===== src/rtl/int_fu_pkg.sv =====
// Shared definitions for the scoreboard integer functional units: opcodes,
// FSM state encoding and default datapath widths.
package int_fu_pkg;

    localparam logic OP_ADD = 1'b0;
    localparam logic OP_SUB = 1'b1;

    localparam int DEF_WIDTH = 16;
    localparam int DEF_TAG_W = 3;

    typedef enum logic [1:0] {
        IDLE = 2'd0,
        EXEC = 2'd1,
        DONE = 2'd2
    } fu_state_t;

endpackage


===== src/rtl/int_addsub_fu_slice.sv =====
// Combinational SLICE_W-bit adder slice with carry in/out.
// With INT_ADDSUB_OVF_EN defined it also exports the carry into its MSB.
module addsub_slice #(
    parameter int SLICE_W = 4
) (
    input  logic [SLICE_W-1:0] a,
    input  logic [SLICE_W-1:0] b,
    input  logic               cin,
    output logic [SLICE_W-1:0] sum,
    output logic               cout
`ifdef INT_ADDSUB_OVF_EN
    ,
    output logic               c_msb
`endif
);

    logic c_top;

    // Split off the MSB so the carry into it is a real net, not a derived value.
    generate
        if (SLICE_W > 1) begin : g_split
            logic [SLICE_W-1:0] low;
            assign low = {1'b0, a[SLICE_W-2:0]} + {1'b0, b[SLICE_W-2:0]}
                       + {{(SLICE_W-1){1'b0}}, cin};
            assign c_top = low[SLICE_W-1];
            assign sum[SLICE_W-2:0] = low[SLICE_W-2:0];
        end else begin : g_single
            assign c_top = cin;
        end
    endgenerate

    assign {cout, sum[SLICE_W-1]} = {1'b0, a[SLICE_W-1]} + {1'b0, b[SLICE_W-1]}
                                  + {1'b0, c_top};

`ifdef INT_ADDSUB_OVF_EN
    assign c_msb = c_top;
`endif

endmodule


===== src/rtl/int_addsub_fu.sv =====
// Multi-cycle add/subtract unit: one SLICE_W-bit slice per clock, result held until granted.
// Optional signed-overflow output res_ovf is enabled by defining INT_ADDSUB_OVF_EN.
module int_addsub_fu
    import int_fu_pkg::*;
#(
    parameter int WIDTH   = DEF_WIDTH,
    parameter int SLICE_W = 4,
    parameter int TAG_W   = DEF_TAG_W
) (
    input  logic             clk,
    input  logic             rst,
    input  logic             issue_valid,
    output logic             issue_ready,
    input  logic             issue_op,
    input  logic [TAG_W-1:0] issue_tag,
    input  logic [WIDTH-1:0] src_a,
    input  logic [WIDTH-1:0] src_b,
    output logic             res_valid,
    input  logic             res_ready,
    output logic [WIDTH-1:0] res_data,
    output logic [TAG_W-1:0] res_tag,
    output logic             res_cout,
`ifdef INT_ADDSUB_OVF_EN
    output logic             res_ovf,
`endif
    output logic             busy
);

    localparam int NSL = WIDTH / SLICE_W;
    localparam int KW  = (NSL > 1) ? $clog2(NSL) : 1;
    localparam logic [KW-1:0] K_LAST = KW'(NSL - 1);

    fu_state_t          state_q;
    logic [KW-1:0]      k_q;
    logic               carry_q;
    logic [WIDTH-1:0]   a_q, b_q, acc_q, acc_d;
    logic [TAG_W-1:0]   tag_q, res_tag_q;
    logic               op_q;
    logic [WIDTH-1:0]   res_data_q;
    logic               res_cout_q;
    logic [SLICE_W-1:0] sl_a, sl_b, sl_sum;
    logic               sl_cout;
`ifdef INT_ADDSUB_OVF_EN
    logic               sl_cmsb;
    logic               res_ovf_q;
`endif

    always_comb begin
        sl_a  = a_q[k_q*SLICE_W +: SLICE_W];
        sl_b  = b_q[k_q*SLICE_W +: SLICE_W];
        acc_d = acc_q;
        acc_d[k_q*SLICE_W +: SLICE_W] = sl_sum;
    end

    addsub_slice #(.SLICE_W(SLICE_W)) u_slice (
        .a    (sl_a),
        .b    (sl_b),
        .cin  (carry_q),
        .sum  (sl_sum),
`ifdef INT_ADDSUB_OVF_EN
        .c_msb(sl_cmsb),
`endif
        .cout (sl_cout)
    );

    // Operands and partial sum carry no reset: they are always loaded before use.
    always_ff @(posedge clk) begin
        if (state_q == IDLE && issue_valid) begin
            a_q   <= src_a;
            b_q   <= src_b ^ {WIDTH{issue_op}};
            tag_q <= issue_tag;
            op_q  <= issue_op;
        end
        if (state_q == EXEC) begin
            acc_q <= acc_d;
        end
    end

    always_ff @(posedge clk or posedge rst) begin
        if (rst) begin
            state_q    <= IDLE;
            k_q        <= '0;
            carry_q    <= 1'b0;
            res_data_q <= '0;
            res_tag_q  <= '0;
            res_cout_q <= 1'b0;
`ifdef INT_ADDSUB_OVF_EN
            res_ovf_q  <= 1'b0;
`endif
        end else begin
            case (state_q)
                IDLE: begin
                    if (issue_valid) begin
                        carry_q <= issue_op;
                        k_q     <= '0;
                        state_q <= EXEC;
                    end
                end
                EXEC: begin
                    carry_q <= sl_cout;
                    k_q     <= k_q + KW'(1);
                    if (k_q == K_LAST) begin
                        res_data_q <= acc_d;
                        res_tag_q  <= tag_q;
                        // For SUB the raw carry is "no borrow", so invert it.
                        res_cout_q <= sl_cout ^ op_q;
`ifdef INT_ADDSUB_OVF_EN
                        res_ovf_q  <= sl_cmsb ^ sl_cout;
`endif
                        state_q    <= DONE;
                    end
                end
                DONE: begin
                    if (res_ready) begin
                        state_q <= IDLE;
                    end
                end
                default: state_q <= IDLE;
            endcase
        end
    end

    assign issue_ready = (state_q == IDLE);
    assign res_valid   = (state_q == DONE);
    assign busy        = (state_q != IDLE);
    assign res_data    = res_data_q;
    assign res_tag     = res_tag_q;
    assign res_cout    = res_cout_q;
`ifdef INT_ADDSUB_OVF_EN
    assign res_ovf     = res_ovf_q;
`endif

endmodule


===== config.mk =====
export PLATFORM = ihp-sg13g2
export DESIGN_NAME = int_addsub_fu
export DESIGN_NICKNAME = d
export VERILOG_FILES = /design/src/rtl/int_fu_pkg.sv /design/src/rtl/int_addsub_fu_slice.sv /design/src/rtl/int_addsub_fu.sv
export SDC_FILE = /design/constraint.sdc
export NUM_CORES = 1
export LEC_CHECK = 0
export ABC_CLOCK_PERIOD_IN_PS = 1350
export BUFFER_PORTS_ARGS = -buffer_cell sg13g2_buf_2
export CORE_UTILIZATION = 50
export DETAILED_ROUTE_END_ITERATION = 7
export GPL_ROUTABILITY_DRIVEN = 0
export PLACE_DENSITY = 0.74
export SLEW_MARGIN = 10
export SYNTH_ARGS = -nofsm -noshare
export SYNTH_HDL_FRONTEND = slang
export SYNTH_SLANG_ARGS = --single-unit

===== constraint.sdc =====
create_clock -name clk -period 1.35 [get_ports clk]
set_input_delay 0.2025 -clock clk [delete_from_list [all_inputs] [get_ports clk]]
set_output_delay 0.2025 -clock clk [all_outputs]
set_load 0.02 [all_outputs]

===== ihp-sg13g2_excerpts/config.mk =====
# From ihp-sg13g2/config.mk (excerpt)
# A value set with ?= is a default, which the design's own settings replace.
export DONT_USE_CELLS += \
sg13g2_lgcp_1 \
sg13g2_sighold \
sg13g2_slgcp_1 \
sg13g2_dfrbp_2
export CORE_MARGIN ?= 17.5
export PLACE_DENSITY ?= 0.65
export MIN_ROUTING_LAYER    ?= Metal2
export MAX_ROUTING_LAYER    ?= Metal5

===== ihp-sg13g2_excerpts/tech.lef =====
# From ihp-sg13g2/lef/sg13g2_tech.lef (excerpt)
LAYER Metal2
  TYPE ROUTING ;
  DIRECTION VERTICAL ;
  PITCH 0.48 ;
  WIDTH 0.20 ;
END Metal2
LAYER Metal3
  TYPE ROUTING ;
  DIRECTION HORIZONTAL ;
  PITCH 0.42 ;
  WIDTH 0.20 ;
END Metal3
LAYER Metal4
  TYPE ROUTING ;
  DIRECTION VERTICAL ;
  PITCH 0.48 ;
  WIDTH 0.20 ;
END Metal4
LAYER Metal5
  TYPE ROUTING ;
  DIRECTION HORIZONTAL ;
  PITCH 0.42 ;
  WIDTH 0.20 ;
END Metal5
# From ihp-sg13g2/lef/sg13g2_stdcell.lef (excerpt)
SITE CoreSite
  CLASS CORE ;
  SIZE 0.48 BY 3.78 ;
END CoreSite

===== ihp-sg13g2_excerpts/setRC.tcl =====
# From ihp-sg13g2/setRC.tcl (excerpt)
# kohm/um and pF/um, for estimates until the routed wires are extracted.
set_layer_rc -layer Metal2 -resistance 2.53519E-03 -capacitance 1.69121E-04
set_layer_rc -layer Metal3 -resistance 1.54329E-03 -capacitance 1.82832E-04
set_layer_rc -layer Metal4 -resistance 6.31424E-04 -capacitance 1.66454E-04
set_layer_rc -layer Metal5 -resistance 6.84051E-04 -capacitance 8.57431E-05
set_wire_rc -signal -resistance 2.07259E-03 -capacitance 1.73072E-04
set_wire_rc -clock -resistance 2.48603E-03 -capacitance 1.44812E-04

===== ihp-sg13g2_excerpts/cells.lib =====
/* Parts of the Liberty data used for synthesis and timing (excerpt, values as in the source).
   Cells: for some kinds of gate, the type with the most total area after synthesis (run 1). Some
   cells of the worst setup path after layout (run 1) are included. Some of that path's arcs have
   their delay table, in full. Where several tables fit an arc's edges, the slowest sets its delay;
   tables that set no delay on this path are left out. The other tables are samples, cut to their
   first index points. Everything else is left out. */
/* ihp-sg13g2/lib/sg13g2_stdcell_typ_1p20V_25C.lib */
library (sg13g2_stdcell_typ_1p20V_25C) {
  delay_model : table_lookup;
  capacitive_load_unit (1,pf);
  leakage_power_unit : "1pW";
  time_unit : "1ns";
  voltage_unit : "1V";
  nom_temperature : 25;
  nom_voltage : 1.2;
  operating_conditions (sg13g2_stdcell_typ_1p20V_25C) {
    process : 1;
    temperature : 25;
    voltage : 1.2;
  }
  power_lut_template (POWER_7x7ds1) {
    variable_1 : input_transition_time;
    variable_2 : total_output_net_capacitance;
  }
  lu_table_template (TIMING_DELAY_7x7ds1) {
    variable_1 : input_net_transition;
    variable_2 : total_output_net_capacitance;
  }
  power_lut_template (passive_POWER_7x1ds1) {
    variable_1 : input_transition_time;
  }
  cell (sg13g2_a21o_1) {
    area : 12.7008;
    pin (X) {
      direction : "output";
      function : "((A1*A2)+B1)";
      timing () {
        related_pin : "A2";
        timing_sense : positive_unate;
        timing_type : combinational;
        when : "!B1";
        cell_fall (TIMING_DELAY_7x7ds1) {
          index_1 ("0.0186, 0.0966, 0.174, 0.3294, 0.6408, 1.263, 2.5074");
          index_2 ("0.001, 0.0234, 0.039, 0.0648, 0.108, 0.18, 0.3");
          values ( \
            "0.100553, 0.165033, 0.201213, 0.259171, 0.355489, 0.515701, 0.782203", \
            "0.131804, 0.196942, 0.23306, 0.291116, 0.387456, 0.548023, 0.814058", \
            "0.153553, 0.220067, 0.256482, 0.31468, 0.411171, 0.57123, 0.837844", \
            "0.18601, 0.25557, 0.292401, 0.350942, 0.447564, 0.607951, 0.87445", \
            "0.229472, 0.306266, 0.343796, 0.40263, 0.499519, 0.660145, 0.926723", \
            "0.282862, 0.371853, 0.412092, 0.472445, 0.56862, 0.728643, 0.996356", \
            "0.351107, 0.459021, 0.503041, 0.567354, 0.664991, 0.826321, 1.09324" \
          );
        }
      }
    }
    pin (A1) {
      direction : "input";
      capacitance : 0.00271758;
    }
    pin (A2) {
      direction : "input";
      capacitance : 0.00280734;
    }
    pin (B1) {
      direction : "input";
      capacitance : 0.00263163;
    }
  }
  cell (sg13g2_buf_8) {
    area : 23.5872;
    pin (X) {
      direction : "output";
      function : "A";
      timing () {
        related_pin : "A";
        timing_sense : positive_unate;
        timing_type : combinational;
        cell_rise (TIMING_DELAY_7x7ds1) {
          index_1 ("0.0186, 0.0966, 0.174, 0.3294, 0.6408, 1.263, 2.5074");
          index_2 ("0.001, 0.1872, 0.312, 0.5184, 0.864, 1.44, 2.4");
          values ( \
            "0.0558704, 0.128711, 0.172578, 0.244419, 0.365035, 0.565099, 0.898737", \
            "0.0936785, 0.167695, 0.211413, 0.283443, 0.403843, 0.604508, 0.938082", \
            "0.118276, 0.194256, 0.23788, 0.309986, 0.430223, 0.630608, 0.964049", \
            "0.153844, 0.234287, 0.277558, 0.348997, 0.468887, 0.668695, 1.00243", \
            "0.202884, 0.292883, 0.335451, 0.406911, 0.526009, 0.725633, 1.05896", \
            "0.269509, 0.377137, 0.419155, 0.489546, 0.608051, 0.806617, 1.13888", \
            "0.359444, 0.487487, 0.536873, 0.606497, 0.725066, 0.923544, 1.25452" \
          );
        }
      }
    }
    pin (A) {
      direction : "input";
      capacitance : 0.00856578;
    }
  }
  cell (sg13g2_dfrbpq_1) {
    area : 48.9888;
    cell_leakage_power : 510.516;
    pin (Q) {
      direction : "output";
      function : "IQ";
    }
    pin (CLK) {
      direction : "input";
      capacitance : 0.00276968;
      internal_power () {
        rise_power (passive_POWER_7x1ds1) {
          index_1 ("0.0186, 0.0966, 0.174");
          values ( \
            "0.0110468, 0.0106605, 0.0106869" \
          );
        }
      }
    }
    pin (D) {
      direction : "input";
      capacitance : 0.00141962;
    }
    pin (RESET_B) {
      direction : "input";
      capacitance : 0.00508666;
    }
    ff (IQ,IQN) {
      clear : "RESET_B'";
      clocked_on : "CLK";
      next_state : "D";
    }
  }
  cell (sg13g2_mux2_1) {
    area : 18.144;
    cell_leakage_power : 246.339;
    pin (X) {
      direction : "output";
      function : "(!S*A0)+(S*A1)";
      internal_power () {
        related_pin : "S";
        rise_power (POWER_7x7ds1) {
          index_1 ("0.0186, 0.0966, 0.174");
          index_2 ("0.001, 0.0234");
          values ( \
            "0.00907677, 0.00945737", \
            "0.00898543, 0.00934673", \
            "0.00895423, 0.00924473" \
          );
        }
      }
    }
    pin (A0) {
      direction : "input";
      capacitance : 0.00278055;
    }
    pin (A1) {
      direction : "input";
      capacitance : 0.00288461;
    }
    pin (S) {
      direction : "input";
      capacitance : 0.00505031;
    }
  }
  cell (sg13g2_nand3_1) {
    area : 9.072;
    pin (Y) {
      direction : "output";
      function : "!(A*B*C)";
      timing () {
        related_pin : "C";
        timing_sense : negative_unate;
        timing_type : combinational;
        cell_fall (TIMING_DELAY_7x7ds1) {
          index_1 ("0.0186, 0.0966, 0.174, 0.3294, 0.6408, 1.263, 2.5074");
          index_2 ("0.001, 0.0234, 0.039, 0.0648, 0.108, 0.18, 0.3");
          values ( \
            "0.0571511, 0.192513, 0.285443, 0.439264, 0.696317, 1.12471, 1.839", \
            "0.0828929, 0.223763, 0.317191, 0.471129, 0.728545, 1.15743, 1.87152", \
            "0.099889, 0.250183, 0.344842, 0.499122, 0.756678, 1.18554, 1.8998", \
            "0.123249, 0.295429, 0.395541, 0.55316, 0.811579, 1.24064, 1.95658", \
            "0.153729, 0.37037, 0.482429, 0.65214, 0.919915, 1.35218, 2.06685", \
            "0.191117, 0.4857, 0.621321, 0.817591, 1.11162, 1.56554, 2.29138", \
            "0.248953, 0.650458, 0.832689, 1.07665, 1.42319, 1.93123, 2.70611" \
          );
        }
      }
    }
    pin (A) {
      direction : "input";
      capacitance : 0.00287977;
    }
    pin (B) {
      direction : "input";
      capacitance : 0.00300949;
    }
    pin (C) {
      direction : "input";
      capacitance : 0.00297917;
    }
  }
  cell (sg13g2_xnor2_1) {
    area : 14.5152;
    cell_leakage_power : 194.767;
    pin (Y) {
      direction : "output";
      function : "!(A^B)";
    }
    pin (A) {
      direction : "input";
      capacitance : 0.00562179;
    }
    pin (B) {
      direction : "input";
      capacitance : 0.00508831;
    }
  }
}

=== Use of the excerpt's cells after synthesis (run 1) ===
{| class="wikitable"
|+ Cells by type
! cell type !! count !! total area (µm²)
|-
| dfrbpq_1 || 73 || 3576.2
|-
| mux2_1 || 45 || 816.5
|-
| xnor2_1 || 22 || 319.3
|-
| nand3_1 || 12 || 108.9
|-
| a21o_1 || 8 || 101.6
|-
| buf_8 || 2 || 47.2
|-
| types not in the excerpt (23) || 136 || 1427.8
|-
| all cells || 298 || 6397.5
|}

=== Worst setup path after layout (run 1), arc by arc ===
Extracted parasitics: loads include the wires, and delays are computed at the effective capacitance, not at the whole load.

* Path kind: reg2reg
* Clock arrival at the launching flip-flop: 0.3356 ns

{| class="wikitable"
|+ Arcs
! cell type !! timing arc !! edge in and out !! input wire delay (ns) !! input slew (ns) !! output load (pF) !! cell delay (ns)
|-
| dfrbpq_2 || CLK -> Q || rise -> rise || 0.0000 || 0.0339 || 0.0189 || 0.2028
|-
| buf_8 || A -> X || rise -> rise || 0.0001 || 0.0508 || 0.0456 || 0.0890
|-
| mux4_1 || S0 -> X || rise -> fall || 0.0001 || 0.0359 || 0.0134 || 0.2483
|-
| xnor2_1 || A -> Y || fall -> rise || 0.0002 || 0.0700 || 0.0224 || 0.2017
|-
| buf_2 || A -> X || rise -> rise || 0.0003 || 0.2093 || 0.0271 || 0.1675
|-
| nand3_1 || C -> Y || rise -> fall || 0.0002 || 0.0692 || 0.0040 || 0.0924
|-
| a21o_1 || A2 -> X || fall -> fall || 0.0000 || 0.0801 || 0.0039 || 0.1337
|-
| nand4_1 || C -> Y || fall -> rise || 0.0000 || 0.0301 || 0.0020 || 0.0411
|}

* Arrival: 1.5130 ns
* Required time: 1.5683 ns
* Slack: 0.0553 ns

==> results.yml, run 1 <==
detailed_routing:
  via_per_inst: 5.46
  via_count: 2501
  drtAntennaViolNets: 0
  wirelength_mm: 10.6
  avgRoutedWirePerCell_um: 23.1
  drc: 0
  drtPass1Iterations: 4
  drt_first_iter_violations: 124
status:
  status: "finished, violations left"
  violations: "max-fanout violations"
grt:
  antenna_found_initial: 0
  grt_first_pass_wirelength_mm: 16.9
  number_of_global_route_vias_before_repair: 2668
  grt_use_total_pct: 6.96
  global_route.overflow_total: 0
  grt_start_max_net_pins: 17
sta:
  final_min_period_over_clock_period_pct: 95.9
  fmax_mhz: 772
  maxSlewHeadroom_pct: 90.1
  grt_setup_unrepaired: "true"
  timing_worst_slew_pin_value_ps: 247
  final_count_of_pins_violating_max_slew: 0
  drv_fanout: 1
  report.final.setup_viol: 0
  fin_skew_ps: 3.56
  min_clock_period_post_route_ps: 1290
  final-hold-violation-count: 0
floorplan:
  floorplan.initialDensity_pct: 51.7
  core_area_mm2: 0.0124
  floorplan.die.width_um: 148
  design.portCount: 63
  floorplan.rows: 29
  tap_cells: 0
  floorplan.die_area_mm2: 0.0219
  die_h_um: 148
yosys:
  yosysUniqueCellTypes: 29
  syn_area_per_cell_um2: 21.5
  number_of_warnings_printed_during_yosys_synthesis: 1
  dominantRegCellSynth: "sg13g2_dfrbpq_1"
  yosys.cell_count.top_type: "sg13g2_dfrbpq_1"
  netlist_instances: 298
  synth.cell_area_mm2: 0.00640
  yosys_register_bits: 73
  synth.yosys.seq_area_share_pct: 55.9
  synth.top_cells.by_area: "sg13g2_dfrbpq_1 56%, sg13g2_mux2_1 13%, sg13g2_xnor2_1 5.0%"
  synthDominantCellAreaShare_pct: 55.9
  synth_largest_area_cell: "sg13g2_dfrbpq_1"
  synth.top_cells.by_count: "73 x sg13g2_dfrbpq_1, 45 x sg13g2_mux2_1, 25 x sg13g2_o21ai_1"
final_layout:
  combined_area_of_the_multi_input_logic_cells_mm2: 0.00261
  area_delta_synth_final_pct: 24.7
  regArea_mm2: 0.00358
  design.final.nets: 493
  insertedDiodeCount: 0
  stdcell_count: 458
  fillerInstances: 605
  share_of_final_layout_standard_cells_stronger_than_drive_strength_1_pct: 22.1
worst_setup_path:
  timing.rr.start: "k_q[0]$_DFFE_PP0P_"
  critical_path_class: "reg2reg"
  worstPathMaxFanout: 7
  worst_r2r_endpoint: "res_data[15]$_DFFE_PP0P_"
  cp-start-kind: "flop"
  timing.critical_path.to_type: "flop"
  ff2ff_path_depth: 7
  worstPathArrival_ps: 1510
  ff2ff_setup_slack_ps: 60
  worstPathRequired_ps: 1570
worst_hold_path:
  min_delay_path_depth: 3
  min_delay_worst_endpoint: "state_q[1]$_DFFE_PP0P_"
  worst_hold_startpoint: "res_ready"
  min-delay-path-class: "in2reg"
placement:
  sum_of_net_half_perimeters_after_detailed_placement_mm: 8.40
  placedCellCount: 428
  placement.io_buffers: 62
flow_run:
  cap_viol_max_count: 0
cts:
  number_of_sinks_driven_by_the_clock_tree: 73
  cts_buffers: 17
  cts_root_buffer: "sg13g2_buf_4"
  post_cts_clock_slew_at_the_launch_and_capture_registers_of_the_worst_setup_and_hold_paths_ps: 30
  cts-root-to-sink-buffers: 2
  cts_tree: "done"
  clkLatencyLatePin_ps: 340
  cts_max_level: 4
-- flip-flops by register name, indices dropped and copies added (netlist names) --
| name | cells |
|---|---|
| b_q | 16 |
| op_q | 1 |
| carry_q | 1 |
| state_q | 2 |
| k_q | 2 |
| acc_q | 12 |
| tag_q | 3 |
| res_cout | 1 |
| res_data | 16 |
| a_q | 16 |
| res_tag | 3 |
-- metrics by stage --
step	hold slack (ps)	area (um^2)	util (%)	worst slack, ps	TNS [ps]
6_report	51.9	7980	64.5	55.3	0
5_1_grt	23.2	7980	64.5	-30.8	-101
4_1_cts	38.8	7920	64.1	8.71	0
3_5_place_dp	277	7480	60.5	-23.9	-42.2
3_3_place_gp	272	7480	60.5	12.2	0
2_1_floorplan	262	6740	-	121	0
-- layout make-up --
type / count / area share [%]
Inverter: 5 / 0.341
Timing Repair Buffer: 109 / 12.4
Tie cell: 48 / 4.37
Multi-Input combinational cell: 199 / 32.7
Clock inverter: 7 / 0.478
Sequential cell: 73 / 44.9
Clock buffer: 17 / 4.91
-- per-layer routing --
layer	GRT usage [%]	vias up	wire length (um)
Metal5	0	-	0
Metal4	0	0	121
Metal3	10.6	27	4580
Metal2	18.1	1096	5870
Metal1	-	1378	-
-- timing repair --
action | in CTS | in global routing
pin swaps | 1 | 4
endpoints found under the setup margin | 4 | 10
setup buffers | 1 | 5
hold buffers | 0 | 0
cloned | 0 | 0
gates resized for setup | 0 | 4
-- logic make-up (layout without fill, tap and decap cells) --
| kind of cell | count (synthesis) | count (layout) | synth area share (%) |
|---|---|---|---|
| multiplexers | 53 | 53 | 17.5 |
| XOR/XNOR | 23 | 23 | 5.22 |
| other | 1 | 48 | 0.113 |
| AND/OR/NAND/NOR | 81 | 81 | 10.9 |
| AO/OA/AOI/OAI | 42 | 42 | 6.92 |
| flip-flops | 73 | 73 | 55.9 |
| buffers and inverters | 25 | 138 | 3.37 |
-- worst max-delay path by stage --
stage	slack, ps	start	end
6_report	60	k_q[0]$_DFFE_PP0P_	res_data[15]$_DFFE_PP0P_
5_1_grt	-30	k_q[0]$_DFFE_PP0P_	acc_q[3]$_DFFE_PP_
4_1_cts	9	k_q[0]$_DFFE_PP0P_	acc_q[10]$_DFFE_PP_
3_5_place_dp	-20	k_q[0]$_DFFE_PP0P_	acc_q[10]$_DFFE_PP_
3_3_place_gp	10	k_q[0]$_DFFE_PP0P_	acc_q[10]$_DFFE_PP_
2_1_floorplan	120	k_q[0]$_DFFE_PP0P_	acc_q[10]$_DFFE_PP_
-- worst max-delay path: stages, from the launching register on --
cell             delay [ps]
sg13g2_dfrbpq_2         200
sg13g2_buf_8             90
sg13g2_mux4_1           250
sg13g2_xnor2_1          200
sg13g2_buf_2            170
sg13g2_nand3_1           90
sg13g2_a21o_1           130
sg13g2_nand4_1           40
-- cells in the final DEF (no fill, tap or decap), types with 2 or more instances in the layout --
| cell type | n |
|---|---|
| sg13g2_buf_8 | 19 |
| sg13g2_a21o_1 | 8 |
| sg13g2_nor2_1 | 10 |
| sg13g2_a22oi_1 | 3 |
| sg13g2_o21ai_1 | 25 |
| sg13g2_inv_1 | 12 |
| sg13g2_nand2b_1 | 8 |
| sg13g2_buf_1 | 31 |
| sg13g2_nand4_1 | 3 |
| sg13g2_mux4_1 | 8 |
| sg13g2_tiehi | 48 |
| sg13g2_nor3_2 | 2 |
| sg13g2_nor2b_1 | 2 |
| sg13g2_nand3_1 | 12 |
| sg13g2_and2_1 | 3 |
| sg13g2_a221oi_1 | 3 |
| sg13g2_a21oi_2 | 2 |
| sg13g2_buf_4 | 3 |
| sg13g2_mux2_1 | 45 |
| sg13g2_nand2_1 | 22 |
| sg13g2_dfrbpq_1 | 72 |
| sg13g2_nor3_1 | 13 |
| sg13g2_or2_1 | 3 |
| sg13g2_buf_2 | 73 |
| sg13g2_xnor2_1 | 22 |
Power of run 1 is not shown: default switching activity piles up to over one toggle a cycle in this logic, so the estimate is an artifact.
==> run 2: changes to the inputs <==
- CORE_ASPECT_RATIO: default -> 1.4
- GPL_TIMING_DRIVEN: default -> 0
==> results.yml, run 2 (synthesized netlist as in run 1, its figures left out) <==
placement:
  detailedPlace.worstSlack_ps: -401
  placement.cell_area_mm2: 0.00745
  sum_of_net_half_perimeters_after_detailed_placement_mm: 8.68
  placement.io_buffers: 61
grt:
  grt_start_max_net_pins: 17
  grt_first_pass_wirelength_mm: 18.8
  antenna_found_initial: 0
  global_route.overflow_total: 0
  number_of_global_route_vias_before_repair: 2790
  grt_use_total_pct: 7.78
sta:
  fmax_mhz: 683
  min_clock_period_post_route_ps: 1460
  final_min_period_over_clock_period_pct: 108
  drv_fanout: 1
  fin_ws_ps: -114
  maxSlewHeadroom_pct: 89.2
  fin_skew_ps: 3.71
  report.final.setup_viol: 13
  timing_worst_slew_pin_value_ps: 270
  final_count_of_pins_violating_max_slew: 0
  grt_setup_unrepaired: "true"
  final.setup.tns_ps: -702
  final-hold-violation-count: 0
worst_setup_path:
  worstPathArrival_ps: 1680
  worstPathRequired_ps: 1560
  cp-start-kind: "flop"
  worstPathMaxFanout: 7
  timing.critical_path.to_type: "flop"
  critical_path_class: "reg2reg"
cts:
  cts_tree: "done"
  cts_max_level: 4
  post_cts_clock_slew_at_the_launch_and_capture_registers_of_the_worst_setup_and_hold_paths_ps: 30
  cts_buffers: 17
  cts_hold_buffers: 0
  cts_root_buffer: "sg13g2_buf_4"
  clkLatencyLatePin_ps: 330
  number_of_sinks_driven_by_the_clock_tree: 73
  cts-root-to-sink-buffers: 2
detailed_routing:
  drtAntennaViolNets: 0
  via_count: 2787
  metal3_wirelength_mm: 4.50
  drc: 0
  wirelength_mm: 11.9
  drt_first_iter_violations: 137
  drtPass1Iterations: 4
  avgRoutedWirePerCell_um: 24.3
  via_per_inst: 5.69
  metal4RoutedLength_um: 477
  metal2Wirelength_mm: 6.93
floorplan:
  floorplan.rows: 35
  floorplan.die.width_um: 131
  die_h_um: 169
  design.portCount: 63
  floorplan.initialDensity_pct: 50.9
  core_area_mm2: 0.0126
  tap_cells: 0
  floorplan.die_area_mm2: 0.0221
worst_hold_path:
  min-delay-path-class: "in2reg"
final_layout:
  core_util_final_pct: 67.1
  mostFrequentLayoutCell: "sg13g2_buf_2"
  layout.cells.most_common_list: "79 x sg13g2_buf_2, 72 x sg13g2_dfrbpq_1, 49 x sg13g2_buf_1"
  finalInstanceArea_mm2: 0.00843
  design.final.nets: 525
  area_delta_synth_final_pct: 31.8
  share_of_final_layout_standard_cells_stronger_than_drive_strength_1_pct: 24.9
  insertedDiodeCount: 0
flow_run:
  cap_viol_max_count: 0
status:
  violations: "max-fanout violations, negative setup slack"
  status: "finished, violations left"
run 2: worst paths after layout:
check                                        start                       to  slack [ps]  cells past startpoint
worst max register to register  k_q[0]$_DFFE_PP0P_      acc_q[11]$_DFFE_PP_        -110                      8
max in group asynchronous                      rst  res_data[4]$_DFFE_PP0P_         800                      4
min in group asynchronous                      rst  res_data[9]$_DFFE_PP0P_         360                      4
worst min register to register    b_q[0]$_DFFE_PP_         b_q[0]$_DFFE_PP_         280                      2
worst min-delay path                  issue_tag[0]       tag_q[0]$_DFFE_PP_          60                      2
worst max-delay path            k_q[0]$_DFFE_PP0P_      acc_q[11]$_DFFE_PP_        -110                      8
run 2: cell type report:
cell class | count | area [um^2]
clock buffer | 17 | 392
timing repair buffer | 125 | 1200
sequential | 73 | 3580
fill | 573 | 4140
clock inverter | 7 | 38.1
tie | 48 | 348
buffer | 16 | 218
multi-input combinational | 199 | 2630
inverter | 5 | 27.2
run 2: worst max-delay path: stages, from the launching register on:
cell	delay, ps
sg13g2_dfrbpq_2	200
sg13g2_buf_16	90
sg13g2_mux4_1	270
sg13g2_xnor2_1	200
sg13g2_buf_1	120
sg13g2_buf_1	90
sg13g2_nand4_1	160
sg13g2_a21o_1	160
sg13g2_nand3_1	40
run 2: routing by layer:
metal / track usage (%) / part of all wire, % / vias up
Metal1: - / - / 1445
Metal2: 22.3 / 58 / 1259
Metal5: 0 / 0 / -
Metal3: 10.3 / 38 / 83
Metal4: 0.216 / 4.0 / 0
run 2: what timing repair did:
item                                    4_1_cts  5_1_grt
pin swaps                                    10       11
resized for setup                            37       13
gates cloned                                  0        0
setup buffers                                32       10
endpoints found under the setup margin       40       41
run 2: through the flow:
stage | hold WS (ps) | cells
floorplan | 262 | 345
global placement | 271 | 406
detailed placement | 278 | 428
CTS | 42.3 | 483
global route | 24.3 | 490
finish | 58.8 | 490
Power of run 2 is left out for the same reason.
==> run 3: changes to the inputs <==
- ABC_CLOCK_PERIOD_IN_PS: 1350 -> 1850
- CORE_MARGIN: default -> 24
- clock period: 1.35 -> 1.85 ns (I/O delays scaled with it)
==> results.yml, run 3 (synthesized netlist as in run 1, its figures left out) <==
grt:
  grt_start_max_net_pins: 17
  global_route.overflow_total: 0
  grt_first_pass_wirelength_mm: 17.7
  number_of_global_route_vias_before_repair: 2654
  antenna_found_initial: 0
  grt_use_total_pct: 6.26
sta:
  grt_setup_unrepaired: "false"
  min_clock_period_post_route_ps: 1730
  maxSlewHeadroom_pct: 81.7
  fin_skew_ps: 2.81
  final.setup.tns_ps: 0
  finalHoldWorstSlack_ps: 136
  fmax_mhz: 578
  final_count_of_pins_violating_max_slew: 0
  final_min_period_over_clock_period_pct: 93.5
  report.final.setup_viol: 0
  timing_worst_slew_pin_value_ps: 458
  final-hold-violation-count: 0
  drv_fanout: 1
cts:
  clkLatencyLatePin_ps: 330
  cts_root_buffer: "sg13g2_buf_4"
  cts_max_level: 4
  cts_tree: "done"
  cts_buffers: 17
  post_cts_clock_slew_at_the_launch_and_capture_registers_of_the_worst_setup_and_hold_paths_ps: 30
  cts_setup_buffers: 0
  cts_hold_buffers: 0
  cts-root-to-sink-buffers: 2
  number_of_sinks_driven_by_the_clock_tree: 73
floorplan:
  floorplan.initialDensity_pct: 52.1
  design.portCount: 63
  floorplan.rows: 34
  die_h_um: 182
  core_area_mm2: 0.0123
  floorplan.die.width_um: 144
  tap_cells: 0
  floorplan.die_area_mm2: 0.0261
placement:
  placement.io_buffers: 61
  sum_of_net_half_perimeters_after_detailed_placement_mm: 9.13
detailed_routing:
  metal3_wirelength_mm: 4.40
  metal4RoutedLength_um: 259
  metal2Wirelength_mm: 6.73
  drt_first_iter_violations: 168
  via_count: 2472
  drtPass1Iterations: 5
  drtAntennaViolNets: 0
  wirelength_mm: 11.4
  drc: 0
  avgRoutedWirePerCell_um: 25.2
  via_per_inst: 5.47
status:
  violations: "max-fanout violations"
  status: "finished, violations left"
worst_setup_path:
  critPathLaunch: "k_q[0]$_DFFE_PP0P_"
  largest_incremental_delay_on_the_critical_path_ps: 310
  cell_with_the_largest_stage_delay_on_the_worst_path: "sg13g2_mux4_1"
  worstPathArrival_ps: 1940
  timing.critical_path.to_type: "flop"
  setup.worst_path.end: "acc_q[10]$_DFFE_PP_"
  cp-start-kind: "flop"
  ff2ff_path_depth: 9
  worstPathMaxFanout: 8
  timing.rr.start: "k_q[0]$_DFFE_PP0P_"
  worstPathRequired_ps: 2060
  critical_path_class: "reg2reg"
  worst_r2r_endpoint: "acc_q[10]$_DFFE_PP_"
  ff2ff_setup_slack_ps: 120
  cp_cell_sequence: "buf_8, buf_8, buf_1, mux4_1, buf_2, buf_1, xor2_1, xnor2_1, mux2_1"
final_layout:
  mostFrequentLayoutCell: "sg13g2_dfrbpq_1"
  layout.cells.most_common_list: "73 x sg13g2_dfrbpq_1, 68 x sg13g2_buf_2, 48 x sg13g2_tiehi"
  design.final.nets: 487
  fillerInstances: 583
  insertedDiodeCount: 0
  area_delta_synth_final_pct: 23.2
  share_of_final_layout_standard_cells_stronger_than_drive_strength_1_pct: 20.1
worst_hold_path:
  min-delay-path-class: "in2reg"
flow_run:
  cap_viol_max_count: 0
## run 3: final cells by class
cell class / count / area, um^2 / area share (%)
repair buffers: 83 / 715 / 9.07
plain buffers: 20 / 189 / 2.39
clock inverters: 7 / 38.1 / 0.483
flip-flops and latches: 73 / 3580 / 45.4
multi-input cells: 199 / 2600 / 33.0
clock buffers: 17 / 392 / 4.97
inverters: 5 / 27.2 / 0.345
tie cells: 48 / 348 / 4.42
## run 3: worst min path at each step
stage,from,to,slack (ps),cells past startpoint
3_5_place_dp,b_q[3]$_DFFE_PP_,b_q[3]$_DFFE_PP_,280,2
2_1_floorplan,b_q[4]$_DFFE_PP_,b_q[4]$_DFFE_PP_,260,2
6_report,res_ready,state_q[1]$_DFFE_PP0P_,140,3
3_3_place_gp,b_q[13]$_DFFE_PP_,b_q[13]$_DFFE_PP_,270,2
4_1_cts,res_ready,state_q[1]$_DFFE_PP0P_,120,3
5_1_grt,src_a[9],a_q[9]$_DFFE_PP_,110,2
## run 3: layer usage
metal	share of wire (%)	GRT usage, %
Metal2	59	17.0
Metal3	39	8.82
Metal4	2.3	0
Metal5	0	0
## run 3: repair_timing
action	CTS	global route
gates resized for setup	0	1
hold endpoints to repair	0	0
setup endpoints to repair	0	5
## run 3: worst max-delay path, delay by kind of cell, from the launching register on
family | cells | cell delay (ps)
XOR/XNOR | 2 | 350
buffers and inverters | 5 | 610
flip-flops | 1 | 190
multiplexers | 2 | 470
## run 3: per-stage QoR
stage / instance area [um^2] / setup WS (ps) / cells / util (%)
final: 7880 / 121 / 452 / 64.2
after CTS: 7880 / 66.1 / 452 / 64.2
after global routing: 7880 / 2.12 / 452 / 64.2
after detailed placement: 7450 / 86.1 / 428 / 60.7
after global placement: 7290 / 365 / 406 / 59.4
after floorplan: 6740 / 621 / 345 / -
Power of run 3 is left out for the same reason.
